This design was run with modified .lib files in place of the original ASAP7 PDK's. Gate delays, capacitances and power were changed (see the excerpt below), so these are not the results of the original ASAP7. The PDK's .lef, .gds and wire RC files are unchanged.

**config.mk**
```make
export PLATFORM = asap7
export DESIGN_NAME = graphics_renderer_flat
export DESIGN_NICKNAME = d
export VERILOG_FILES = /design/src/rtl/graphics_renderer_if.sv /design/src/rtl/graphics_renderer.sv /design/src/flat_wrapper.sv
export SDC_FILE = /design/constraint.sdc
export NUM_CORES = 1
export LEC_CHECK = 0
export CAP_MARGIN = 20
export CORE_UTILIZATION = 40
export CORNER = TC
export CTS_BUF_LIST = BUFx2_ASAP7_75t_R BUFx4_ASAP7_75t_R BUFx8_ASAP7_75t_R
export CTS_CLUSTER_DIAMETER = 25
export DETAILED_ROUTE_END_ITERATION = 7
export DONT_BUFFER_PORTS = 1
export PLACE_DENSITY = 0.57
export SYNTH_ARGS = -nofsm -noshare
export SYNTH_HDL_FRONTEND = slang
export SYNTH_SLANG_ARGS = --single-unit
export TC_NLDM_LIB_FILES = /design/modified/asap7sc7p5t_AO_RVT_TT_nldm_211120.lib /design/modified/asap7sc7p5t_INVBUF_RVT_TT_nldm_220122.lib /design/modified/asap7sc7p5t_OA_RVT_TT_nldm_211120.lib /design/modified/asap7sc7p5t_SIMPLE_RVT_TT_nldm_211120.lib /design/modified/asap7sc7p5t_SEQ_RVT_TT_nldm_220123.lib
```
**constraint.sdc**
```tcl
# times in ps, capacitances in fF
create_clock -name clk -period 670 [get_ports clk]
set_input_delay 33.5 -clock clk [delete_from_list [all_inputs] [get_ports clk]]
set_output_delay 33.5 -clock clk [all_outputs]
set_load 3 [all_outputs]
```
**src/rtl/graphics_renderer_if.sv**
```systemverilog
// Pixel request / colour response bundle between the VGA timing side and the renderer.
// The master presents (x,y) with pixel_valid; the slave returns r,g,b with out_valid.
interface graphics_renderer_if #(
    parameter int X_W     = 10,
    parameter int Y_W     = 9,
    parameter int COLOR_W = 8
);
    logic               pixel_valid;
    logic [X_W-1:0]     x;
    logic [Y_W-1:0]     y;
    logic [COLOR_W-1:0] r;
    logic [COLOR_W-1:0] g;
    logic [COLOR_W-1:0] b;
    logic               out_valid;

    modport master (output pixel_valid, x, y, input r, g, b, out_valid);
    modport slave  (input pixel_valid, x, y, output r, g, b, out_valid);
endinterface

```
**src/rtl/graphics_renderer.sv**
```systemverilog
// Two-stage pixel renderer for meteor-dodge: frame-latched object state, score bar,
// meteors, ship and a blinking game-over overlay; one pixel per cycle, latency 2.
module graphics_renderer #(
    parameter int N_METEORS    = 6,
    parameter int X_W          = 10,
    parameter int Y_W          = 9,
    parameter int COLOR_W      = 8,
    parameter int H_ACTIVE     = 640,
    parameter int V_ACTIVE     = 480,
    parameter int SHIP_W       = 40,
    parameter int SHIP_H       = 15,
    parameter int METEOR_SIZE  = 30,
    parameter int BAR_H        = 8,
    parameter int BLINK_FRAMES = 30
) (
    input  logic                            clk,
    input  logic                            reset,
    input  logic                            frame_start,
    input  logic [X_W-1:0]                  ship_x,
    input  logic [Y_W-1:0]                  ship_y,
    input  logic [N_METEORS-1:0][X_W-1:0]   meteor_x,
    input  logic [N_METEORS-1:0][Y_W-1:0]   meteor_y,
    input  logic [N_METEORS-1:0]            meteor_active,
    input  logic [15:0]                     score,
    input  logic                            game_over,
    graphics_renderer_if.slave              pix
);

    localparam int CNT_W = (BLINK_FRAMES > 1) ? $clog2(BLINK_FRAMES) : 1;

    localparam logic [X_W:0]       SHIP_W_X = (X_W+1)'(SHIP_W);
    localparam logic [Y_W:0]       SHIP_H_Y = (Y_W+1)'(SHIP_H);
    localparam logic [X_W:0]       MET_X    = (X_W+1)'(METEOR_SIZE);
    localparam logic [Y_W:0]       MET_Y    = (Y_W+1)'(METEOR_SIZE);
    localparam logic [X_W:0]       H_ACT_X  = (X_W+1)'(H_ACTIVE);
    localparam logic [Y_W:0]       V_ACT_Y  = (Y_W+1)'(V_ACTIVE);
    localparam logic [Y_W:0]       BAR_H_Y  = (Y_W+1)'(BAR_H);
    localparam logic [15:0]        H_ACT_16 = 16'(H_ACTIVE);
    localparam logic [COLOR_W-1:0] C_MAX    = '1;
    localparam logic [COLOR_W-1:0] OVL_R    = COLOR_W'(3) << (COLOR_W - 3);
    localparam logic [CNT_W-1:0]   BLINK_LAST = CNT_W'(BLINK_FRAMES - 1);

    typedef enum logic {BLINK_OFF = 1'b0, BLINK_ON = 1'b1} blink_state_t;

    // Frame-latched object state
    logic [X_W-1:0]                sh_ship_x;
    logic [Y_W-1:0]                sh_ship_y;
    logic [N_METEORS-1:0][X_W-1:0] sh_met_x;
    logic [N_METEORS-1:0][Y_W-1:0] sh_met_y;
    logic [N_METEORS-1:0]          sh_met_act;
    logic [15:0]                   sh_score;
    logic                          sh_go;
    logic [CNT_W-1:0]              blink_cnt;
    blink_state_t                  blink_state;

    // NOTE: state registers use non-blocking (<=) so every flop samples pre-edge values
    // regardless of block evaluation order; blocking here would create simulation races.
    always_ff @(posedge clk or posedge reset) begin
        if (reset) begin
            sh_ship_x   <= '0;
            sh_ship_y   <= '0;
            sh_met_x    <= '0;
            sh_met_y    <= '0;
            sh_met_act  <= '0;
            sh_score    <= '0;
            sh_go       <= 1'b0;
            blink_cnt   <= '0;
            blink_state <= BLINK_ON;
        end else if (frame_start) begin
            sh_ship_x  <= ship_x;
            sh_ship_y  <= ship_y;
            sh_met_x   <= meteor_x;
            sh_met_y   <= meteor_y;
            sh_met_act <= meteor_active;
            sh_score   <= score;
            sh_go      <= game_over;
            // The frame in which game-over first latches is the first ON frame, so
            // counting starts only once it was already set on the previous frame.
            if (!game_over || !sh_go) begin
                blink_cnt   <= '0;
                blink_state <= BLINK_ON;
            end else if (blink_cnt == BLINK_LAST) begin
                blink_cnt   <= '0;
                blink_state <= (blink_state == BLINK_ON) ? BLINK_OFF : BLINK_ON;
            end else begin
                blink_cnt <= blink_cnt + CNT_W'(1);
            end
        end
    end

    // Stage 1: hit tests against shadow state, sums one bit wider so nothing wraps
    logic [X_W:0] px_w;
    logic [Y_W:0] py_w;
    logic [15:0]  bar_len;
    logic         hit_ship_c, hit_met_c, hit_bar_c;

    assign px_w = {1'b0, pix.x};
    assign py_w = {1'b0, pix.y};

    // NOTE: every always_comb output gets a default before any branch, otherwise an
    // unassigned path infers a latch.
    always_comb begin
        hit_met_c = 1'b0;
        bar_len   = sh_score >> 4;
        if (bar_len > H_ACT_16)
            bar_len = H_ACT_16;
        hit_bar_c  = (py_w < BAR_H_Y) && (16'(pix.x) < bar_len);
        hit_ship_c = (px_w >= {1'b0, sh_ship_x}) && (px_w < {1'b0, sh_ship_x} + SHIP_W_X) &&
                     (py_w >= {1'b0, sh_ship_y}) && (py_w < {1'b0, sh_ship_y} + SHIP_H_Y);
        for (int i = 0; i < N_METEORS; i++) begin
            if (sh_met_act[i] &&
                ({1'b0, sh_met_x[i]} < H_ACT_X) && ({1'b0, sh_met_y[i]} < V_ACT_Y) &&
                (px_w >= {1'b0, sh_met_x[i]}) && (px_w < {1'b0, sh_met_x[i]} + MET_X) &&
                (py_w >= {1'b0, sh_met_y[i]}) && (py_w < {1'b0, sh_met_y[i]} + MET_Y))
                hit_met_c = 1'b1;
        end
    end

    logic v1, hit_ship1, hit_met1, hit_bar1, ovl1;

    always_ff @(posedge clk or posedge reset) begin
        if (reset) begin
            v1        <= 1'b0;
            hit_ship1 <= 1'b0;
            hit_met1  <= 1'b0;
            hit_bar1  <= 1'b0;
            ovl1      <= 1'b0;
        end else begin
            v1        <= pix.pixel_valid;
            hit_ship1 <= hit_ship_c;
            hit_met1  <= hit_met_c;
            hit_bar1  <= hit_bar_c;
            // 16x16 checkerboard, gated by the overlay state seen by this pixel
            ovl1      <= sh_go && (blink_state == BLINK_ON) && (pix.x[4] ^ pix.y[4]);
        end
    end

    // Stage 2: priority colour, overlay tint, registered output
    logic [COLOR_W-1:0] r_n, g_n, b_n;

    always_comb begin
        r_n = '0;
        g_n = '0;
        b_n = '0;
        if (v1) begin
            if (hit_bar1) begin
                g_n = C_MAX;
            end else if (hit_met1) begin
                r_n = C_MAX;
            end else if (hit_ship1) begin
                r_n = C_MAX;
                g_n = C_MAX;
                b_n = C_MAX;
            end
            if (ovl1) begin
                r_n = r_n | OVL_R;
                g_n = g_n >> 1;
                b_n = b_n >> 1;
            end
        end
    end

    always_ff @(posedge clk or posedge reset) begin
        if (reset) begin
            pix.out_valid <= 1'b0;
            pix.r         <= '0;
            pix.g         <= '0;
            pix.b         <= '0;
        end else begin
            pix.out_valid <= v1;
            pix.r         <= r_n;
            pix.g         <= g_n;
            pix.b         <= b_n;
        end
    end

endmodule

```
**src/flat_wrapper.sv**
```systemverilog
// flat-port wrapper written by rule: the top's interface ports become plain ports
module graphics_renderer_flat 
#(
    parameter int N_METEORS    = 6,
    parameter int X_W          = 10,
    parameter int Y_W          = 9,
    parameter int COLOR_W      = 8,
    parameter int H_ACTIVE     = 640,
    parameter int V_ACTIVE     = 480,
    parameter int SHIP_W       = 40,
    parameter int SHIP_H       = 15,
    parameter int METEOR_SIZE  = 30,
    parameter int BAR_H        = 8,
    parameter int BLINK_FRAMES = 30
)
  (clk, reset, frame_start, ship_x, ship_y, meteor_x, meteor_y, meteor_active, score, game_over, pix_pixel_valid, pix_x, pix_y, pix_r, pix_g, pix_b, pix_out_valid);
  graphics_renderer_if #(.X_W(X_W), .Y_W(Y_W), .COLOR_W(COLOR_W)) pix_i ();
  input  logic clk;
  input  logic reset;
  input  logic frame_start;
  input  logic [X_W-1:0] ship_x;
  input  logic [Y_W-1:0] ship_y;
  input  logic [N_METEORS-1:0][X_W-1:0] meteor_x;
  input  logic [N_METEORS-1:0][Y_W-1:0] meteor_y;
  input  logic [N_METEORS-1:0] meteor_active;
  input  logic [15:0] score;
  input  logic game_over;
  input wire logic [$bits(pix_i.pixel_valid)-1:0] pix_pixel_valid;
  input wire logic [$bits(pix_i.x)-1:0] pix_x;
  input wire logic [$bits(pix_i.y)-1:0] pix_y;
  output wire logic [$bits(pix_i.r)-1:0] pix_r;
  output wire logic [$bits(pix_i.g)-1:0] pix_g;
  output wire logic [$bits(pix_i.b)-1:0] pix_b;
  output wire logic [$bits(pix_i.out_valid)-1:0] pix_out_valid;
  assign pix_i.pixel_valid = pix_pixel_valid;
  assign pix_i.x = pix_x;
  assign pix_i.y = pix_y;
  assign pix_r = pix_i.r;
  assign pix_g = pix_i.g;
  assign pix_b = pix_i.b;
  assign pix_out_valid = pix_i.out_valid;
  graphics_renderer #(.N_METEORS(N_METEORS), .X_W(X_W), .Y_W(Y_W), .COLOR_W(COLOR_W), .H_ACTIVE(H_ACTIVE), .V_ACTIVE(V_ACTIVE), .SHIP_W(SHIP_W), .SHIP_H(SHIP_H), .METEOR_SIZE(METEOR_SIZE), .BAR_H(BAR_H), .BLINK_FRAMES(BLINK_FRAMES)) u_core (.clk(clk), .reset(reset), .frame_start(frame_start), .ship_x(ship_x), .ship_y(ship_y), .meteor_x(meteor_x), .meteor_y(meteor_y), .meteor_active(meteor_active), .score(score), .game_over(game_over), .pix(pix_i));
endmodule
```
**asap7_excerpts/config.mk**
```make
# Some lines of asap7/config.mk
# A value set with ?= is a default, which the design's own settings replace.
export DONT_USE_CELLS          = *x1p*_ASAP7* *xp*_ASAP7*
export DONT_USE_CELLS          += SDF* ICG*
export MIN_ROUTING_LAYER       ?= M2
export MIN_CLK_ROUTING_LAYER   ?= M4
export MAX_ROUTING_LAYER       ?= M7
```
**asap7_excerpts/tech.lef**
```lef
# Some lines of asap7/lef/asap7_tech_1x_201209.lef
LAYER M2
  TYPE ROUTING ;
  DIRECTION HORIZONTAL ;
  WIDTH 0.018 ;
  PITCH 0.045 0.036 ;
END M2
LAYER M3
  TYPE ROUTING ;
  DIRECTION VERTICAL ;
  PITCH 0.036 ;
  WIDTH 0.018 ;
END M3
LAYER M4
  TYPE ROUTING ;
  DIRECTION HORIZONTAL ;
  PITCH 0.048 ;
  WIDTH 0.024 ;
END M4
LAYER M5
  TYPE ROUTING ;
  DIRECTION VERTICAL ;
  PITCH 0.048 ;
  WIDTH 0.024 ;
END M5
LAYER M6
  TYPE ROUTING ;
  DIRECTION HORIZONTAL ;
  PITCH 0.064 ;
  WIDTH 0.032 ;
END M6
LAYER M7
  TYPE ROUTING ;
  DIRECTION VERTICAL ;
  PITCH 0.064 ;
  WIDTH 0.032 ;
  TYPE ROUTING ;
  DIRECTION VERTICAL ;
END M7
# Some lines of asap7/lef/asap7sc7p5t_28_R_1x_220121a.lef
SITE asap7sc7p5t
  CLASS CORE ;
  SIZE 0.054 BY 0.270 ;
END asap7sc7p5t
```
**asap7_excerpts/setRC.tcl**
```tcl
# Some lines of asap7/setRC.tcl
# kohm/um and fF/um, for estimates until the routed wires are extracted.
set_layer_rc -layer M2 -resistance 4.62311E-02 -capacitance 1.84542E-01
set_layer_rc -layer M3 -resistance 3.63251E-02 -capacitance 1.53955E-01
set_layer_rc -layer M4 -resistance 2.03083E-02 -capacitance 1.89434E-01
set_layer_rc -layer M5 -resistance 1.93005E-02 -capacitance 1.71593E-01
set_layer_rc -layer M6 -resistance 1.18619E-02 -capacitance 1.76146E-01
set_layer_rc -layer M7 -resistance 1.25311E-02 -capacitance 1.47030E-01
set_wire_rc -signal -resistance 3.23151E-02 -capacitance 1.73323E-01
set_wire_rc -clock -resistance 5.13971E-02 -capacitance 1.44549E-01
```
**asap7_excerpts/modified/cells.lib**
```liberty
/* modified .lib (not the original values) */
/* Excerpt of the modified library that the flow read. Cells: for some kinds of gate, the type with
   the most instances after synthesis of the first run. Some cells of the worst setup path after
   synthesis of the first run are included. Some of that path's arcs have their delay table, with
   only the index points near the path's slews and loads. Of an arc's conditions, only those that
   set its delay on the path are kept. The other tables are samples, cut to their first index
   points. Units and nominal conditions, the same in each file, are given once. Other cells,
   attributes and tables are omitted. */
/* /design/modified/asap7sc7p5t_AO_RVT_TT_nldm_211120.lib (modified) */
library (asap7sc7p5t_AO_RVT_TT_nldm_211120) {
  delay_model : table_lookup;
  capacitive_load_unit (1,ff);
  leakage_power_unit : "1pW";
  time_unit : "1ps";
  voltage_unit : "1V";
  input_threshold_pct_fall : 50;
  input_threshold_pct_rise : 50;
  nom_voltage : 0.7;
  output_threshold_pct_fall : 50;
  output_threshold_pct_rise : 50;
  slew_lower_threshold_pct_fall : 10;
  slew_lower_threshold_pct_rise : 10;
  slew_upper_threshold_pct_fall : 90;
  slew_upper_threshold_pct_rise : 90;
  lu_table_template (delay_template_7x7_x1) {
    variable_1 : input_net_transition;
    variable_2 : total_output_net_capacitance;
  }
  cell (AO21x1_ASAP7_75t_R) {
    area : 0.08748;
    leakage_power () {
      value : 66.7332;
    }
    pin (Y) {
      direction : output;
      function : "(A1 * A2) + (B)";
      max_capacitance : 46.08;
    }
    pin (A1) {
      direction : input;
      capacitance : 0.489302;
    }
    pin (A2) {
      direction : input;
      capacitance : 0.501618;
    }
    pin (B) {
      direction : input;
      capacitance : 0.502249;
    }
  }
  cell (AO32x1_ASAP7_75t_R) {
    area : 0.11664;
    pin (Y) {
      direction : output;
      function : "(A1 * A2 * A3) + (B1 * B2)";
      max_capacitance : 46.08;
      timing () {
        related_pin : "B1";
        timing_sense : positive_unate;
        timing_type : combinational;
        when : "(A1 * A2 * !A3 * B2)";
        cell_fall (delay_template_7x7_x1) {
          index_1 ("10, 20");
          index_2 ("0.72, 1.44");
          values ( \
            "37.2286, 41.6742", \
            "40.9034, 45.2346" \
          );
        }
      }
    }
    pin (A1) {
      direction : input;
      capacitance : 0.442111;
    }
    pin (A2) {
      direction : input;
      capacitance : 0.366847;
    }
    pin (A3) {
      direction : input;
      capacitance : 0.409488;
    }
    pin (B1) {
      direction : input;
      capacitance : 0.389885;
    }
    pin (B2) {
      direction : input;
      capacitance : 0.352997;
    }
  }
}
/* /design/modified/asap7sc7p5t_INVBUF_RVT_TT_nldm_220122.lib (modified) */
library (asap7sc7p5t_INVBUF_RVT_TT_nldm_211120) {
  lu_table_template (delay_template_7x7_x1) {
    variable_1 : input_net_transition;
    variable_2 : total_output_net_capacitance;
  }
  cell (BUFx2_ASAP7_75t_R) {
    area : 0.0729;
    leakage_power () {
      value : 81.8556;
    }
    pin (Y) {
      direction : output;
      function : "A";
      max_capacitance : 92.16;
    }
    pin (A) {
      direction : input;
      capacitance : 0.560993;
    }
  }
  cell (BUFx6f_ASAP7_75t_R) {
    area : 0.1458;
    pin (Y) {
      direction : output;
      function : "A";
      max_capacitance : 184.32;
      timing () {
        related_pin : "A";
        timing_sense : positive_unate;
        timing_type : combinational;
        cell_fall (delay_template_7x7_x1) {
          index_1 ("5, 10, 20, 40, 80");
          index_2 ("2.88, 5.76, 11.52");
          values ( \
            "17.4414, 19.9147, 24.0505", \
            "19.4544, 21.9298, 26.074", \
            "23.3864, 25.8268, 29.9714", \
            "30.0011, 32.5625, 36.8511", \
            "39.1364, 41.9246, 46.3922" \
          );
        }
      }
    }
    pin (A) {
      direction : input;
      capacitance : 1.26301;
    }
  }
  cell (INVx1_ASAP7_75t_R) {
    area : 0.04374;
    leakage_power () {
      value : 55.2515;
    }
    pin (Y) {
      direction : output;
      function : "!A";
      max_capacitance : 46.08;
      timing () {
        related_pin : "A";
        timing_sense : negative_unate;
        timing_type : combinational;
        cell_rise (delay_template_7x7_x1) {
          index_1 ("5, 10");
          index_2 ("0.72, 1.44, 2.88");
          values ( \
            "7.32158, 10.4317, 16.51", \
            "9.22132, 12.3129, 18.3517" \
          );
        }
      }
    }
    pin (A) {
      direction : input;
      capacitance : 0.694319;
    }
  }
}
/* /design/modified/asap7sc7p5t_OA_RVT_TT_nldm_211120.lib (modified) */
library (asap7sc7p5t_OA_RVT_TT_nldm_211120) {
  lu_table_template (delay_template_7x7_x1) {
    variable_1 : input_net_transition;
    variable_2 : total_output_net_capacitance;
  }
  power_lut_template (power_template_7x7_x1) {
    variable_1 : input_transition_time;
    variable_2 : total_output_net_capacitance;
  }
  cell (OA211x2_ASAP7_75t_R) {
    area : 0.11664;
    pin (Y) {
      direction : output;
      function : "(A1 * B * C) + (A2 * B * C)";
      max_capacitance : 92.16;
      timing () {
        related_pin : "A1";
        timing_sense : positive_unate;
        timing_type : combinational;
        cell_fall (delay_template_7x7_x1) {
          index_1 ("20, 40");
          index_2 ("1.44, 2.88");
          values ( \
            "38.066, 42.3349", \
            "43.431, 47.6445" \
          );
        }
      }
    }
    pin (A1) {
      direction : input;
      capacitance : 0.395355;
    }
    pin (A2) {
      direction : input;
      capacitance : 0.418695;
    }
    pin (B) {
      direction : input;
      capacitance : 0.318988;
    }
    pin (C) {
      direction : input;
      capacitance : 0.327608;
    }
  }
  cell (OA21x2_ASAP7_75t_R) {
    area : 0.10206;
    leakage_power () {
      value : 136.923;
    }
    pin (Y) {
      direction : output;
      function : "(A1 * B) + (A2 * B)";
      max_capacitance : 92.16;
      internal_power () {
        related_pin : "B";
        when : "(!A1 * A2)";
        rise_power (power_template_7x7_x1) {
          index_1 ("5, 10");
          index_2 ("1.44, 2.88");
          values ( \
            "0.284909, 0.298677", \
            "0.278835, 0.292188" \
          );
        }
      }
    }
    pin (A1) {
      direction : input;
      capacitance : 0.449294;
    }
    pin (A2) {
      direction : input;
      capacitance : 0.473762;
    }
    pin (B) {
      direction : input;
      capacitance : 0.46385;
    }
  }
}
/* /design/modified/asap7sc7p5t_SIMPLE_RVT_TT_nldm_211120.lib (modified) */
library (asap7sc7p5t_SIMPLE_RVT_TT_nldm_211120) {
  lu_table_template (delay_template_7x7_x1) {
    variable_1 : input_net_transition;
    variable_2 : total_output_net_capacitance;
  }
  power_lut_template (power_template_7x7_x1) {
    variable_1 : input_transition_time;
    variable_2 : total_output_net_capacitance;
  }
  cell (AND2x2_ASAP7_75t_R) {
    area : 0.08748;
    leakage_power () {
      value : 124.322;
    }
    pin (Y) {
      direction : output;
      function : "(A * B)";
      max_capacitance : 92.16;
    }
    pin (A) {
      direction : input;
      capacitance : 0.420494;
    }
    pin (B) {
      direction : input;
      capacitance : 0.4579;
    }
  }
  cell (AND4x2_ASAP7_75t_R) {
    area : 0.11664;
    pin (Y) {
      direction : output;
      function : "(A * B * C * D)";
      max_capacitance : 92.16;
      timing () {
        related_pin : "B";
        timing_sense : positive_unate;
        timing_type : combinational;
        cell_fall (delay_template_7x7_x1) {
          index_1 ("10, 20");
          index_2 ("1.44, 2.88, 5.76");
          values ( \
            "16.9153, 19.5328, 24.0933", \
            "20.1481, 22.748, 27.3202" \
          );
        }
      }
    }
    pin (A) {
      direction : input;
      capacitance : 0.516869;
    }
    pin (B) {
      direction : input;
      capacitance : 0.479505;
    }
    pin (C) {
      direction : input;
      capacitance : 0.477354;
    }
    pin (D) {
      direction : input;
      capacitance : 0.49226;
    }
  }
  cell (MAJx2_ASAP7_75t_R) {
    area : 0.13122;
    leakage_power () {
      value : 169.111;
    }
    pin (Y) {
      direction : output;
      function : "(A * B) + (A * C) + (B * C)";
      max_capacitance : 92.16;
      timing () {
        related_pin : "A";
        timing_sense : positive_unate;
        timing_type : combinational;
        cell_rise (delay_template_7x7_x1) {
          index_1 ("5, 10, 20");
          index_2 ("1.44, 2.88");
          values ( \
            "24.8594, 29.2706", \
            "26.5516, 30.9541", \
            "30.2623, 34.6476" \
          );
        }
      }
    }
    pin (A) {
      direction : input;
      capacitance : 0.525904;
    }
    pin (B) {
      direction : input;
      capacitance : 0.992385;
    }
    pin (C) {
      direction : input;
      capacitance : 0.843929;
    }
  }
  cell (NAND2x1_ASAP7_75t_R) {
    area : 0.08748;
    leakage_power () {
      value : 68.4266;
    }
    pin (Y) {
      direction : output;
      function : "(!A) + (!B)";
      max_capacitance : 46.08;
      timing () {
        related_pin : "A";
        timing_sense : negative_unate;
        timing_type : combinational;
        cell_rise (delay_template_7x7_x1) {
          index_1 ("5, 10, 20");
          index_2 ("0.72, 1.44, 2.88");
          values ( \
            "13.3865, 17.2103, 24.6684", \
            "15.5993, 19.5487, 26.9819", \
            "20.3184, 24.1933, 31.7186" \
          );
        }
      }
      internal_power () {
        related_pin : "B";
        rise_power (power_template_7x7_x1) {
          index_1 ("5, 10");
          index_2 ("0.72, 1.44");
          values ( \
            "0.238491, 0.247978", \
            "0.229108, 0.236541" \
          );
        }
      }
    }
    pin (A) {
      direction : input;
      capacitance : 1.11891;
    }
    pin (B) {
      direction : input;
      capacitance : 1.11907;
    }
  }
  cell (NOR2x1_ASAP7_75t_R) {
    area : 0.08748;
    leakage_power () {
      value : 46.7758;
    }
    pin (Y) {
      direction : output;
      function : "(!A * !B)";
      max_capacitance : 46.08;
      timing () {
        related_pin : "A";
        timing_sense : negative_unate;
        timing_type : combinational;
        cell_rise (delay_template_7x7_x1) {
          index_1 ("5, 10, 20");
          index_2 ("0.72, 1.44, 2.88");
          values ( \
            "9.59102, 12.4904, 18.2021", \
            "11.1448, 14.0671, 19.8085", \
            "13.6119, 16.8636, 22.6358" \
          );
        }
      }
    }
    pin (A) {
      direction : input;
      capacitance : 0.781061;
    }
    pin (B) {
      direction : input;
      capacitance : 0.7934;
    }
  }
  cell (OR3x1_ASAP7_75t_R) {
    area : 0.08748;
    leakage_power () {
      value : 102.738;
    }
    pin (Y) {
      direction : output;
      function : "(A) + (B) + (C)";
      max_capacitance : 46.08;
    }
    pin (A) {
      direction : input;
      capacitance : 0.579679;
    }
    pin (B) {
      direction : input;
      capacitance : 0.542001;
    }
    pin (C) {
      direction : input;
      capacitance : 0.542281;
    }
  }
  cell (OR3x2_ASAP7_75t_R) {
    area : 0.10206;
    pin (Y) {
      direction : output;
      function : "(A) + (B) + (C)";
      max_capacitance : 92.16;
      timing () {
        related_pin : "C";
        timing_sense : positive_unate;
        timing_type : combinational;
        cell_fall (delay_template_7x7_x1) {
          index_1 ("10, 20, 40");
          index_2 ("2.88, 5.76");
          values ( \
            "61.6934, 71.785", \
            "64.7935, 74.9362", \
            "70.7311, 80.8498" \
          );
        }
      }
    }
    pin (A) {
      direction : input;
      capacitance : 0.579631;
    }
    pin (B) {
      direction : input;
      capacitance : 0.54009;
    }
    pin (C) {
      direction : input;
      capacitance : 0.568861;
    }
  }
  cell (TIEHIx1_ASAP7_75t_R) {
    area : 0.04374;
    leakage_power () {
      value : 0.824223;
    }
    pin (H) {
      direction : output;
      function : "1";
    }
  }
  cell (XNOR2x2_ASAP7_75t_R) {
    area : 0.16038;
    leakage_power () {
      value : 288.575;
    }
    pin (Y) {
      direction : output;
      function : "(A * B) + (!A * !B)";
      max_capacitance : 92.16;
    }
    pin (A) {
      direction : input;
      capacitance : 1.00183;
    }
    pin (B) {
      direction : input;
      capacitance : 0.968558;
    }
  }
  cell (XOR2x2_ASAP7_75t_R) {
    area : 0.16038;
    pin (Y) {
      direction : output;
      function : "(A * !B) + (!A * B)";
      max_capacitance : 92.16;
      timing () {
        related_pin : "B";
        timing_sense : positive_unate;
        timing_type : combinational;
        when : "!A";
        cell_fall (delay_template_7x7_x1) {
          index_1 ("10, 20, 40");
          index_2 ("1.44, 2.88, 5.76");
          values ( \
            "35.1168, 39.7097, 47.2247", \
            "38.482, 43.0788, 50.5807", \
            "44.7045, 49.3163, 56.8333" \
          );
        }
      }
    }
    pin (A) {
      direction : input;
      capacitance : 0.948462;
    }
    pin (B) {
      direction : input;
      capacitance : 1.00119;
    }
  }
}
/* /design/modified/asap7sc7p5t_SEQ_RVT_TT_nldm_220123.lib (modified) */
library (asap7sc7p5t_SEQ_RVT_TT_nldm_220123) {
  lu_table_template (delay_template_7x7) {
    variable_1 : input_net_transition;
    variable_2 : total_output_net_capacitance;
  }
  power_lut_template (passive_power_template_7x1) {
    variable_1 : input_transition_time;
  }
  cell (DFFASRHQNx1_ASAP7_75t_R) {
    area : 0.37908;
    leakage_power () {
      value : 314.525;
    }
    pin (QN) {
      direction : output;
      function : "IQN";
      max_capacitance : 46.08;
      timing () {
        related_pin : "CLK";
        timing_sense : non_unate;
        timing_type : rising_edge;
        cell_fall (delay_template_7x7) {
          index_1 ("5, 10, 20");
          index_2 ("0.72, 1.44, 2.88");
          values ( \
            "46.5615, 51.7384, 59.8223", \
            "48.0847, 53.2735, 61.3614", \
            "51.0728, 56.263, 64.3525" \
          );
        }
      }
    }
    pin (CLK) {
      direction : input;
      capacitance : 0.425867;
      internal_power () {
        when : "(!D * !RESETN * !SETN * !QN)";
        rise_power (passive_power_template_7x1) {
          index_1 ("5, 10");
          values ( \
            "0.37382, 0.369751" \
          );
        }
      }
    }
    pin (D) {
      direction : input;
      capacitance : 0.516745;
    }
    pin (RESETN) {
      direction : input;
      capacitance : 0.680607;
    }
    pin (SETN) {
      direction : input;
      capacitance : 0.993094;
    }
    ff (IQN,IQNN) {
      clear : "!SETN";
      clocked_on : "CLK";
      next_state : "!D";
      preset : "!RESETN";
    }
  }
}
```
The following results are with the modified .lib, not the original.
# Word-level counts from Yosys, hierarchy flattened
# Index checks and enable logic that the tools add are counted.
[classes]
n_reduce_logical = 47
eq_ne = 1
n_mux = 24
add_sub_neg = 15
bitwise = 1
magnitude_cmp = 43
[op_table]
columns = ["cell", "count"]
rows = [
  ["$mux W8", 11],
  ["$lt A10 B11 Y1", 7],
  ["$ge A10 B10 Y1", 7],
  ["$lt A9 B10 Y1", 7],
  ["$add A10 B5 Y11 const B", 6],
  ["$ge A9 B9 Y1", 7],
  ["$add A9 B5 Y10 const B", 6],
  ["$lt A10 B10 Y1 const B", 6],
  ["$lt A9 B9 Y1 const B", 6],
  ["$logic_and A1 B1 Y1", 42],
  ["$gt A12 B10 Y1 const B", 1],
  ["$lt A10 B12 Y1", 1],
  ["$mux W12", 1],
  ["$add A10 B6 Y11 const B", 1],
  ["$add A9 B4 Y10 const B", 1],
  ["$mux W5", 2],
  ["$lt A9 B4 Y1 const B", 1],
  ["$mux W1", 9],
  ["$mux W7", 1],
  ["$add A5 B1 Y5 const B", 1],
  ["$eq A5 B5 Y1 const B", 1],
  ["$logic_not A1 Y1", 2],
  ["$reduce_and A2 Y1", 1],
  ["$reduce_bool A2 Y1", 1],
  ["2 further kinds", 2],
]
[word_totals]
out_inout_bits = 25
in_bits = 179
ff_bits = 192
wordCells = 159

# Longest topological paths before layout
# Gate-level depths: netlist of the first run.
[logic_depth]
depth_word = 13
ltp_mapped = 11
depth_no_buf = 9

# Least setup slack after synthesis of the first run
# Ideal clock, no wire load.
[synth_timing]
path_kind = "flip-flop to flip-flop"
start = "register u_core.sh_met_x[2] (netlist name)"
end = "register u_core.hit_met1"
setup_slack_ps = 211.8
n_path_buf = 2
path_stages_with_launch = 11
required_ps = 663.1
synth_period_minus_slack_ps = 458.2
setup_time_ps = 6.9
arrival_ps = 451.3
cell_sequence = "DFFASRHQNx1 -> BUFx6f -> AND4x2 -> BUFx6f -> OR3x2 -> XOR2x2 -> AO32x1 -> OR5x1 -> OA211x2 -> OA211x2 -> OR4x1"
[synth_via]
elab_chain_cells = 13
elab_cells_between_ends = 16
cone_classes = "add/sub (1); order compare (3); mux (6); reduce/logical (6)"
[synth_rtl]
columns = ["item", "line", "rtl"]
rows = [
  ["start, declared", "graphics_renderer.sv:48", "logic [N_METEORS-1:0][X_W-1:0] sh_met_x;"],
  ["start signal, assigned", "graphics_renderer.sv:72", "sh_met_x <= meteor_x;"],
  ["branches (longest 4 deep; another with $add A10 B5 Y11)", "-", ""],
  ["$logic_and A1 B1 Y1 * (2 in a row)", "graphics_renderer.sv:113", "(px_w >= {1'b0, sh_met_x[i]}) && (px_w < {1'b0, sh_met_x[i]} + MET_X) &&"],
  ["$logic_and A1 B1 Y1 *", "graphics_renderer.sv:114", "(py_w >= {1'b0, sh_met_y[i]}) && (py_w < {1'b0, sh_met_y[i]} + MET_Y))"],
  ["$mux W1 * (6 in a row)", "graphics_renderer.sv:111", "if (sh_met_act[i] &&"],
  ["via u_core.hit_met_c", "graphics_renderer.sv:95", "logic hit_ship_c, hit_met_c, hit_bar_c;"],
  ["end signal, assigned", "graphics_renderer.sv:131", "hit_met1 <= hit_met_c;"],
  ["end, declared", "graphics_renderer.sv:119", "logic v1, hit_ship1, hit_met1, hit_bar1, ovl1;"],
]
# Mark *: on every way through the listed nets, which the timed path passes.
# A chain may end at the register's enable or synchronous reset.

# Worst setup path in the final report of the first run
[layout_timing]
start = "register u_core.sh_met_x[11] (netlist name)"
end = "register u_core.hit_met1"
[layout_via]
elab_chain_cells = 12
elab_cells_between_ends = 15
cone_classes = "add/sub (1); order compare (3); mux (5); reduce/logical (6)"
[layout_rtl]
columns = ["item", "line"]
rows = [
  ["branches (longest 4 deep; another with $add A10 B5 Y11)", "-"],
  ["$logic_and A1 B1 Y1 * (2 in a row)", "graphics_renderer.sv:113"],
  ["$logic_and A1 B1 Y1 *", "graphics_renderer.sv:114"],
  ["$mux W1 * (5 in a row)", "graphics_renderer.sv:111"],
  ["via u_core.hit_met_c", "graphics_renderer.sv:95"],
]
# Marks and branches as above.

# Use of the excerpt's cells after synthesis of the first run
[synth_cell_usage]
columns = ["cell", "count", "total_area_um2"]
rows = [
  ["OA21x2", 204, 20.820],
  ["NAND2x1", 183, 16.009],
  ["DFFASRHQNx1", 170, 64.444],
  ["BUFx2", 142, 10.352],
  ["INVx1", 128, 5.599],
  ["AO21x1", 103, 9.010],
  ["OR3x1", 73, 6.386],
  ["MAJx2", 70, 9.185],
  ["AND2x2", 57, 4.986],
  ["OA211x2", 56, 6.532],
  ["NOR2x1", 33, 2.887],
  ["XNOR2x2", 30, 4.811],
  ["XOR2x2", 28, 4.491],
  ["AO32x1", 26, 3.033],
  ["BUFx6f", 2, 0.292],
  ["AND4x2", 2, 0.233],
  ["OR3x2", 1, 0.102],
  ["TIEHIx1", 1, 0.044],
  ["types not in the excerpt (26)", 294, 35.867],
  ["total", 1603, 205.082],
]

# Worst setup path after synthesis of the first run, arc by arc
# Ideal clock, no wire load.
[synth_path_start]
path_kind = "flip-flop to flip-flop"
launch_clk_at_ps = 0.0
[synth_path_arcs]
columns = ["cell", "pins", "edges", "input_transition_ps", "output_load_fF", "arc_delay_ps"]
rows = [
  ["DFFASRHQNx1", "CLK -> QN", "rise -> fall", 0.0, 1.26, 48.9],
  ["BUFx6f", "A -> Y", "fall -> fall", 23.3, 6.72, 27.6],
  ["AND4x2", "B -> Y", "fall -> fall", 13.9, 1.26, 17.8],
  ["BUFx6f", "A -> Y", "fall -> fall", 8.5, 5.18, 20.8],
  ["OR3x2", "C -> Y", "fall -> fall", 11.6, 3.15, 63.1],
  ["XOR2x2", "B -> Y", "fall -> fall", 31.8, 0.39, 38.8],
  ["AO32x1", "B1 -> Y", "fall -> fall", 11.0, 0.50, 36.2],
  ["OR5x1", "E -> Y", "fall -> fall", 13.2, 0.40, 69.0],
  ["OA211x2", "A1 -> Y", "fall -> fall", 21.0, 0.31, 35.0],
  ["OA211x2", "B -> Y", "fall -> fall", 12.7, 0.54, 38.0],
  ["OR4x1", "C -> Y", "fall -> fall", 13.5, 0.51, 55.9],
]
[synth_path_end]
arrival_ps = 451.3
required_ps = 663.1
setup_slack_ps = 211.8

The following results are with the modified .lib, not the original.
==> results of run 1 <==
-- state kept, by name, indices dropped and copies added (netlist names) --
name and flops:
u_core.sh_met_act 6, u_core.sh_score 12, u_core.hit_bar1 1, u_core.ovl1 1
u_core.pix.r 2, u_core.pix.b 2, u_core.pix.out_valid 1, u_core.pix.g 2
u_core.v1 1, u_core.sh_ship_x 10, u_core.hit_ship1 1, u_core.sh_met_x 60
u_core.blink_cnt 5, u_core.hit_met1 1, u_core.sh_ship_y 9, u_core.sh_met_y 54
u_core.sh_go 1, u_core.blink_state 1
-- placed cells by master (no fill, tap or decap), types with 18 or more instances in the layout --
cell type	n
XNOR2x2	30
OR4x1	19
OAI21x1	25
AO21x1	103
NAND2x1	183
AO22x1	19
NOR2x1	33
BUFx8	19
OR2x2	50
INVx1	126
OA22x2	18
MAJx2	70
AO221x1	22
TIEHIx1	170
AND3x1	32
OR3x1	73
AO32x1	26
AOI21x1	20
AND2x2	57
OA211x2	56
XOR2x2	28
BUFx2	469
AND4x1	26
DFFASRHQNx1	170
OA21x2	204
-- kinds of logic (layout without fill, tap and decap cells) --
| family | count (synthesis) | after routing | share of synthesized area (%) |
|---|---|---|---|
| buffers and inverters | 275 | 634 | 8.06 |
| adders and majority gates | 70 | 70 | 4.48 |
| xor gates and xnor gates | 58 | 58 | 4.54 |
| DFF | 170 | 170 | 31.4 |
| other | 1 | 170 | 0.0213 |
| AOI/OAI and AO/OA | 540 | 540 | 30.0 |
| and+or+nand+nor | 489 | 489 | 21.5 |
-- per-layer routing --
metal	vias up	track usage, %
M7	-	0.0916
M6	0	0
M5	0	2.74
M4	138	3.11
M3	778	20.2
M2	9509	21.6
M1	6520	-
-- through the flow --
stage	cell area (sq um)	util (%)	std cells	setup WS [ps]	hold slack, ps
global placement	207	40.9	1796	187	24.4
finish	246	48.6	2297	180	5.15
floorplan	212	-	1772	21.9	24.3
CTS	238	47.1	2194	178	-8.97
global route	246	48.6	2297	167	-2.01
detailed placement	207	40.9	1796	187	24.4
-- power breakdown --
part           leakage (nW)  internal [W]  total, W  switching (W)
clock                  3.94      0.000108  0.000226       0.000118
sequential             34.0      0.000387  0.000437      0.0000501
combinational           103      0.000273  0.000395       0.000122
total                   141      0.000768   0.00106       0.000290
-- critical path, stage by stage (launching register included) --
cell and delay (ps):
DFFASRHQNx1 77, INVx1 34, OR3x1 60, AO221x1 46
OR4x1 50, OA211x2 43, OA221x2 36, OA221x2 40
OR3x1 46, OR4x1 51
-- worst paths after layout --
| kind | from | to | depth (start not counted) |
|---|---|---|---|
| worst max register to register | u_core.sh_met_x[11] | u_core.hit_met1 | 9 |
| worst min register to register | u_core.v1 | u_core.pix.g[6] | 1 |
| worst max-delay path | u_core.sh_met_x[11] | u_core.hit_met1 | 9 |
| min in group clk | game_over | u_core.blink_state | 4 |
| worst min-delay path | reset | u_core.sh_met_x[0] | 4 |
| max in group asynchronous | reset | u_core.sh_ship_y[0] | 4 |
-- layout make-up --
cell class	count	area (sq um)	area share, %
Clock buffer	19	3.32	1.35
Clock inverter	13	1.02	0.416
Inverter	128	5.69	2.32
Multi-Input combinational cell	1157	124	50.5
Sequential cell	170	64.4	26.2
Tap cell	166	4.84	1.97
Tie cell	170	7.44	3.03
Timing Repair Buffer	474	34.8	14.2
==> metrics.txt, run 1 <==
clock slew at reported path FFs=20 ps; setup slack, reg-to-reg=180 ps; worst ir drop on vdd=between 1.5 and 2 mV; share of layout cells above drive strength 1=49.2%; H-Tree Level Count=4; DRT Pass-1 Iters=4; diode count=0; crit end category=register; leak pwr=approximately 140 nW; Die Footprint=between 600 and 700 sq um; Core Area=506 sq um; register area share after synthesis=31.4%; Wirelength per Cell=2.17 um; vias in the first global route=around 15000; die width=24.6 um; GRT Overall Usage=approximately a tenth; Tmin final=490 ps; Synth cell types=44; kind of start point of the critical path=register; CTS buffer count=17; M3 routed WL=2.55 mm; Post-Synthesis Cells=about 1600; Clock Sink Count=170; Setup Crit Path Kind=reg2reg; Slew Limit Fails=24; dpl hpwl=~3.5 mm; Syn-to-layout area delta=19.8%; Power Dens Cells=about 4300 mW/mm^2; clock latency at the later pin of the worst-skew pair=slightly above 80 ps; CTS root buf=BUFx8; fmax=roughly 2.0 GHz; status=finished with violations; Fillers=2677; RePlAce Congestion=roughly 0.56; Vert. Die Dim=~25 um; post-CTS sizing=0; Syn Std Cell Area=205 sq um; CTS tree=built; Clock Tree Buf Depth=2; RSZ-0062 raised after global routing=false; # IOs=between 200 and 250; Seq cells post-synth=170; max_cap viols=0; ys flop type=DFFASRHQNx1; arrival time worst endpoint=about 560 ps; first-pass GRT wire length=about 7.7 mm; uppermost layer routed=M5; hold buffers post-CTS=between 300 and 400; Area contributors post-synth=DFFASRHQNx1 31%, OA21x2 10%, NAND2x1 7.8%; DR DRC count=0; Synth area leader=DFFASRHQNx1; Routed Antenna Nets=0; pin count of the biggest net entering global routing=about 110; GR Overflow Total=0; # rows=83; drt via density=roughly 7.4; Final TNS setup=0 ps; total design power=roughly 0.0011 W; DR vias=between 15000 and 20000; initial DRC count=328; Ys Warns=1; final-stage net count=approximately 2300; Synth top cells by count=204 x OA21x2, 183 x NAND2x1, 170 x DFFASRHQNx1; WL M4=~350 um; final worst path period share=between 70% and 80%; Avg Inst Size Synth=between 0.1 and 0.15 sq um; required time of the critical path=between 700 and 800 ps; count leader, synth=OA21x2; overall routed net length=approximately 5 mm; CP max FO=9; Max-slew headroom=-4.05%; Initial Utilization=40.5%; Yosys top cell area share=between 30% and 40%; Port Buf Inserts=0; failing checks=slew limit; slew of the pin with the lowest slew margin=about 330 ps; final setup violation count=0; Setup Buffers After CTS=0; hold crit path type=in2async; fraction of registers with async set/reset=100%; Final Skew=between 5 and 6 ps; Final Hold Vio Count=0; sum of routed wire segments on M2=1.92 mm
No activity file was read; power rests on OpenSTA's default activity.
==> run 2, diff against run 1 <==
==> constraint.sdc (replaced) <==
# times in ps, capacitances in fF
create_clock -name clk -period 490 [get_ports clk]
set_input_delay 24.5 -clock clk [delete_from_list [all_inputs] [get_ports clk]]
set_output_delay 24.5 -clock clk [all_outputs]
set_load 3 [all_outputs]
The following results are with the modified .lib, not the original.
==> metrics.txt, run 2 (same netlist as run 1, synthesis figures left out) <==
Final TNS setup=0 ps (unchanged); CTS buffer count=17 (unchanged); critical path, cell by cell=BUFx3 -> AND4x1 -> OA21x2 -> AO221x1 -> OR4x1 -> OA211x2 -> OA221x2 -> OA221x2 -> OR3x1 -> OR4x1; Final Hold Vio Count=0 (unchanged); drt via density=7.29 (-1.1%); share of layout cells above drive strength 1=49.9% (+0.64 points); first-pass GRT wire length=7.67 mm (+0.13%); required time of the critical path=560 ps (-185 ps); leak pwr=143 nW (+1.5%); diode count=0 (unchanged); slew of the pin with the lowest slew margin=212 ps (-121 ps); CTS tree=built; slack of the critical path=25.0 ps (-155 ps); RSZ-0062 raised after global routing=false; max reg flops=60 (unchanged); Clock Tree Buf Depth=2 (unchanged); status=finished, final reports clean; GRT Overall Usage=9.85% (+0.057 points); max_cap viols=0 (unchanged); overall routed net length=5.07 mm (+1.7%); fmax=2.15 GHz (+5.4%); Largest regs=u_core.sh_met_x: 60 flops, u_core.sh_met_y: 54 flops, u_core.sh_score: 12 flops; clock slew at reported path FFs=19 ps (about the same); crit end category=register; # IOs=204 (unchanged); DR DRC count=0 (unchanged); Slew Limit Fails=0 (-100%); CTS root buf=BUFx8; dpl hpwl=3.55 mm (+2.3%); final worst path period share=94.9% (+22 points); DRT Pass-1 Iters=4 (unchanged); H-Tree Level Count=4 (unchanged); final setup violation count=0 (unchanged); die width=24.6 um (unchanged); final-stage net count=2325 (+1.2%); GR Overflow Total=0 (unchanged); Max-slew headroom=33.9% (+38 points); Final Skew=5.32 ps (+0.223 ps); Tmin final=465 ps (-25.0 ps); hold crit path type=in2reg; largest register by flop count=u_core.sh_met_x; RePlAce Congestion=0.550 (-2.6%); Initial Utilization=40.5% (unchanged); Setup Crit Path Kind=reg2reg; worst ir drop on vdd=2.40 mV (+42%); commonest non-fill, non-tap cells in the layout=471 x BUFx2, 204 x OA21x2, 183 x NAND2x1; Syn-to-layout area delta=21.2%; Routed Antenna Nets=0 (unchanged); Wirelength per Cell=2.18 um (+0.56%); CP max stage delay=63 ps (-14 ps); DR vias=16900 (+0.024%); commonest non-fill, non-tap cell in the layout=BUFx2; Die Footprint=607 sq um (unchanged); Vert. Die Dim=24.6 um (unchanged); Port Buf Inserts=0 (unchanged); pre-CTS setup slack=29.4 ps (-158 ps); vias in the first global route=15300 (+0.39%); # rows=83 (unchanged); initial DRC count=352 (+7.3%); CP max FO=8 (-1); arrival time worst endpoint=535 ps (-30 ps); kind of start point of the critical path=register; pin count of the biggest net entering global routing=122 (+13%); CP max stage cell=DFFASRHQNx1; Core Area=506 sq um (unchanged); Power Dens Cells=5860 mW/mm^2 (+36%); Clock Sink Count=170 (unchanged); clock latency at the later pin of the worst-skew pair=78 ps (-4 ps)
==> run 2: final cells by class <==
cell class | instances | area, sq um
clock buffer | 21 | 3.57
clock inverter | 10 | 0.758
fill | 2697 | 257
inverter | 128 | 5.70
multi-input combinational | 1157 | 124
sequential | 170 | 64.4
tap | 166 | 4.84
tie | 170 | 7.44
timing repair buffer | 502 | 37.7
==> run 2: final timing paths <==
kind / startpoint / to / slack [ps] / cells after the start
worst max-delay path: u_core.sh_met_x[12] / u_core.hit_met1 / 25 / 10
worst min-delay path: pix_pixel_valid / u_core.v1 / 8 / 4
worst max register to register: u_core.sh_met_x[12] / u_core.hit_met1 / 25 / 10
worst min register to register: u_core.v1 / u_core.pix.g[6] / 53 / 1
max in group asynchronous: reset / u_core.sh_met_y[16] / 364 / 5
min in group asynchronous: reset / u_core.blink_state / 17 / 4
==> run 2: layer usage <==
metal	wire, um	GRT usage (%)	up-vias
M7	0	0	-
M6	0	0	0
M5	180	3.15	0
M4	351	2.85	134
M3	2600	20.5	771
M2	1930	21.6	9469
M1	-	-	6575
==> run 2: power by group <==
group	internal [W]	total, W	leakage, nW	switching [W]
registers	0.000529	0.000589	34.0	0.0000592
clock network	0.000153	0.000306	3.79	0.000153
logic	0.000381	0.000560	105	0.000180
total	0.00106	0.00146	143	0.000392
==> run 2: critical path: cells and delay by family, from the launching register on <==
| kind | cells | cell delay (ps) |
|---|---|---|
| buffers and inverters | 1 | 35 |
| AO/OA/AOI/OAI | 5 | 185 |
| flip-flops | 1 | 63 |
| AND/OR/NAND/NOR | 4 | 175 |
==> run 2: repair_timing <==
item,4_1_cts,5_1_grt
hold buffers,371,100
hold endpoints to repair,242,100
setup buffers,0,0
endpoints found under the setup margin,0,0
==> run 2: stage by stage <==
| step | hold WS [ps] | std cells | power [W] | cell area, sq um | utilization, % |
|---|---|---|---|---|---|
| after floorplan | 15.3 | 1772 | 0.00106 | 212 | - |
| after global placement | 15.4 | 1821 | 0.00107 | 209 | 41.4 |
| after detailed placement | 15.4 | 1821 | 0.00108 | 209 | 41.4 |
| after CTS | -17.9 | 2223 | 0.00145 | 241 | 47.6 |
| after global routing | 1.43 | 2324 | 0.00150 | 248 | 49.1 |
| final | 8.46 | 2324 | 0.00146 | 248 | 49.1 |
==> run 3, diff against run 2 <==
--- a/config.mk
+++ b/config.mk
@@ -6,6 +6,7 @@
 export NUM_CORES = 1
 export LEC_CHECK = 0
 export CAP_MARGIN = 20
+export CORE_ASPECT_RATIO = 1.1
 export CORE_UTILIZATION = 40
 export CORNER = TC
 export CTS_BUF_LIST = BUFx2_ASAP7_75t_R BUFx4_ASAP7_75t_R BUFx8_ASAP7_75t_R
The following results are with the modified .lib, not the original.
==> metrics.txt, run 3 (same netlist as run 1, synthesis figures left out) <==
CTS tree=built; Tmin final=474 ps (+8.93 ps); Fillers=2600 (-3.6%); Final Skew=5.72 ps (+0.401 ps); pin count of the biggest net entering global routing=134 (+9.8%); CTS root buf=BUFx8; vias in the first global route=15200 (-0.94%); initial DRC count=343 (-2.6%); H-Tree Level Count=4 (unchanged); Slew Limit Fails=0 (unchanged); fmax=2.11 GHz (-1.9%); sw frac=26.9% (-0.070 points); Pint=0.00107 W (+0.72%); Clock Tree Buf Depth=2 (unchanged); die width=23.6 um (-4.3%); Clock Power Share=21.5% (+0.4 points); slew of the pin with the lowest slew margin=268 ps (+56.7 ps); final-stage net count=2322 (-0.13%); CP max FO=5 (-3); WL M4=388 um (+11%); DR DRC count=0 (unchanged); multi-input logic area=124 sq um (unchanged); arrival time worst endpoint=543 ps (+8 ps); fin area=249 sq um (+0.12%); required time of the critical path=559 ps (about the same); Setup Buffers After CTS=0 (unchanged); Vert. Die Dim=25.7 um (+4.5%); share of layout cells above drive strength 1=49.8% (about the same); Max-slew headroom=16.1% (-18 points); Setup Crit Path Kind=reg2reg; CTS buffer count=17 (unchanged); Die Footprint=607 sq um (about the same); post-route insts no fill=2330 (+0.26%); Port Buf Inserts=0 (unchanged); r2r endpoint=u_core.hit_met1; Final Hold Vio Count=0 (unchanged); Worst Hold End=u_core.hit_bar1; final core utilization=49.2% (about the same); hold crit path type=in2reg; Power Dens Cells=5890 mW/mm^2 (+0.50%); leak pwr=143 nW (about the same); largest register by flop count=u_core.sh_met_x; crit end category=register; first-pass GRT wire length=7.86 mm (+2.5%); final setup violation count=0 (unchanged); Setup crit start=u_core.sh_met_x[12]; diode count=0 (unchanged); sum of routed wire segments on M2=2.02 mm (+4.8%); overall routed net length=5.11 mm (+0.77%); status=finished, final reports clean; # IOs=204 (unchanged); setup slack, reg-to-reg=16 ps (-9 ps); register share of total power=40.3% (-0.2 points); Initial Utilization=40.5% (about the same); clock slew at reported path FFs=20 ps (about the same); Placed Instances=1824 (+0.16%); Clock Sink Count=170 (unchanged); max reg flops=60 (unchanged); register area=64.4 sq um (unchanged); commonest non-fill, non-tap cells in the layout=474 x BUFx2, 204 x OA21x2, 183 x NAND2x1; dpl hpwl=3.52 mm (-0.83%); R2R depth=9 (-1); final worst path period share=96.7% (+1.8 points); RSZ-0062 raised after global routing=false; clock latency at the later pin of the worst-skew pair=78 ps (about the same); M3 routed WL=2.53 mm (-3.0%); worst ir drop on vdd=1.98 mV (-18%); Largest regs=u_core.sh_met_x: 60 flops, u_core.sh_met_y: 54 flops, u_core.sh_score: 12 flops; Comb pwr share=38.2% (-0.3 points); RePlAce Congestion=0.566 (+2.9%); WHS Path Cells=3 (-1); FF-to-FF Start=u_core.sh_met_x[12]; # rows=87 (+4.8%); DR vias=17100 (+0.89%); uppermost layer routed=M5; DRT Pass-1 Iters=4 (unchanged); GRT Overall Usage=10.0% (+0.15 points); total design power=0.00146 W (+0.62%); Syn-to-layout area delta=21.3%; GR Overflow Total=0 (unchanged); HP Start=pix_x[9]; Core Area=506 sq um (about the same); net switching power figure=0.000394 W (+0.36%); drt via density=7.34 (+0.63%); commonest non-fill, non-tap cell in the layout=BUFx2; cell area after placement=209 sq um (about the same); Wirelength per Cell=2.19 um (+0.51%); kind of start point of the critical path=register; max_cap viols=0 (unchanged); Final TNS setup=0 ps (unchanged); Routed Antenna Nets=0 (unchanged)
[run 3: cell count changes in the layout (fill, tap and decap cells not counted)]
cell	delta
BUFx8	+1
INVx5	-1
INVx4	+2
BUFx6f	+1
BUFx3	-7
INVx3	-2
BUFx10	+1
BUFx2	+3
[run 3: power by group through the flow]
stage | logic, W | clock network, W | registers [W]
floorplan | 0.000483 | 0 | 0.000581
global placement | 0.000469 | 0 | 0.000602
detailed placement | 0.000472 | 0 | 0.000602
CTS | 0.000541 | 0.000322 | 0.000590
global route | 0.000581 | 0.000336 | 0.000594
finish | 0.000559 | 0.000315 | 0.000590
[run 3: cell type report]
type	count	area share, %
Clock buffer	23	1.54
Timing Repair Buffer	499	15.1
Multi-Input combinational cell	1157	49.9
Tap cell	174	2.04
Tie cell	170	2.99
Clock inverter	9	0.275
Sequential cell	170	25.9
Inverter	128	2.29
[run 3: what timing repair did]
action | CTS | global route
endpoints found under the hold margin | 233 | 100
hold buffers | 372 | 101
setup endpoints to repair | 0 | 0
[run 3: worst max path at each step]
stage / endpoint / slack, ps / depth (start not counted)
6_report: u_core.hit_met1 / 16 / 9
5_1_grt: u_core.hit_met1 / 6 / 9
4_1_cts: u_core.hit_met1 / 16 / 8
3_5_place_dp: u_core.hit_met1 / 24 / 8
3_3_place_gp: u_core.hit_met1 / 27 / 8
2_1_floorplan: u_core.hit_met1 / 32 / 10
[run 3: through the flow]
stage / hold WS (ps) / setup slack [ps]
after CTS: -18.6 / 16.0
after global placement: 15.3 / 26.8
final: 8.92 / 16.1
after floorplan: 15.3 / 31.8
after global routing: 1.07 / 6.18
after detailed placement: 15.3 / 24.3
[run 3: metal layers]
metal | vias up | track usage (%)
M7 | - | 0
M1 | 6570 | -
M5 | 0 | 2.96
M3 | 779 | 20.0
M2 | 9601 | 22.8
M6 | 0 | 0
M4 | 149 | 3.19
[run 3: critical path, cell delays in order, from the launching register on]
cell         delay [ps]
DFFASRHQNx1          65
INVx1                24
OR3x1                57
AO221x1              47
OR4x1                53
OA211x2              45
OA221x2              37
OA221x2              40
OR3x1                45
OR4x1                52
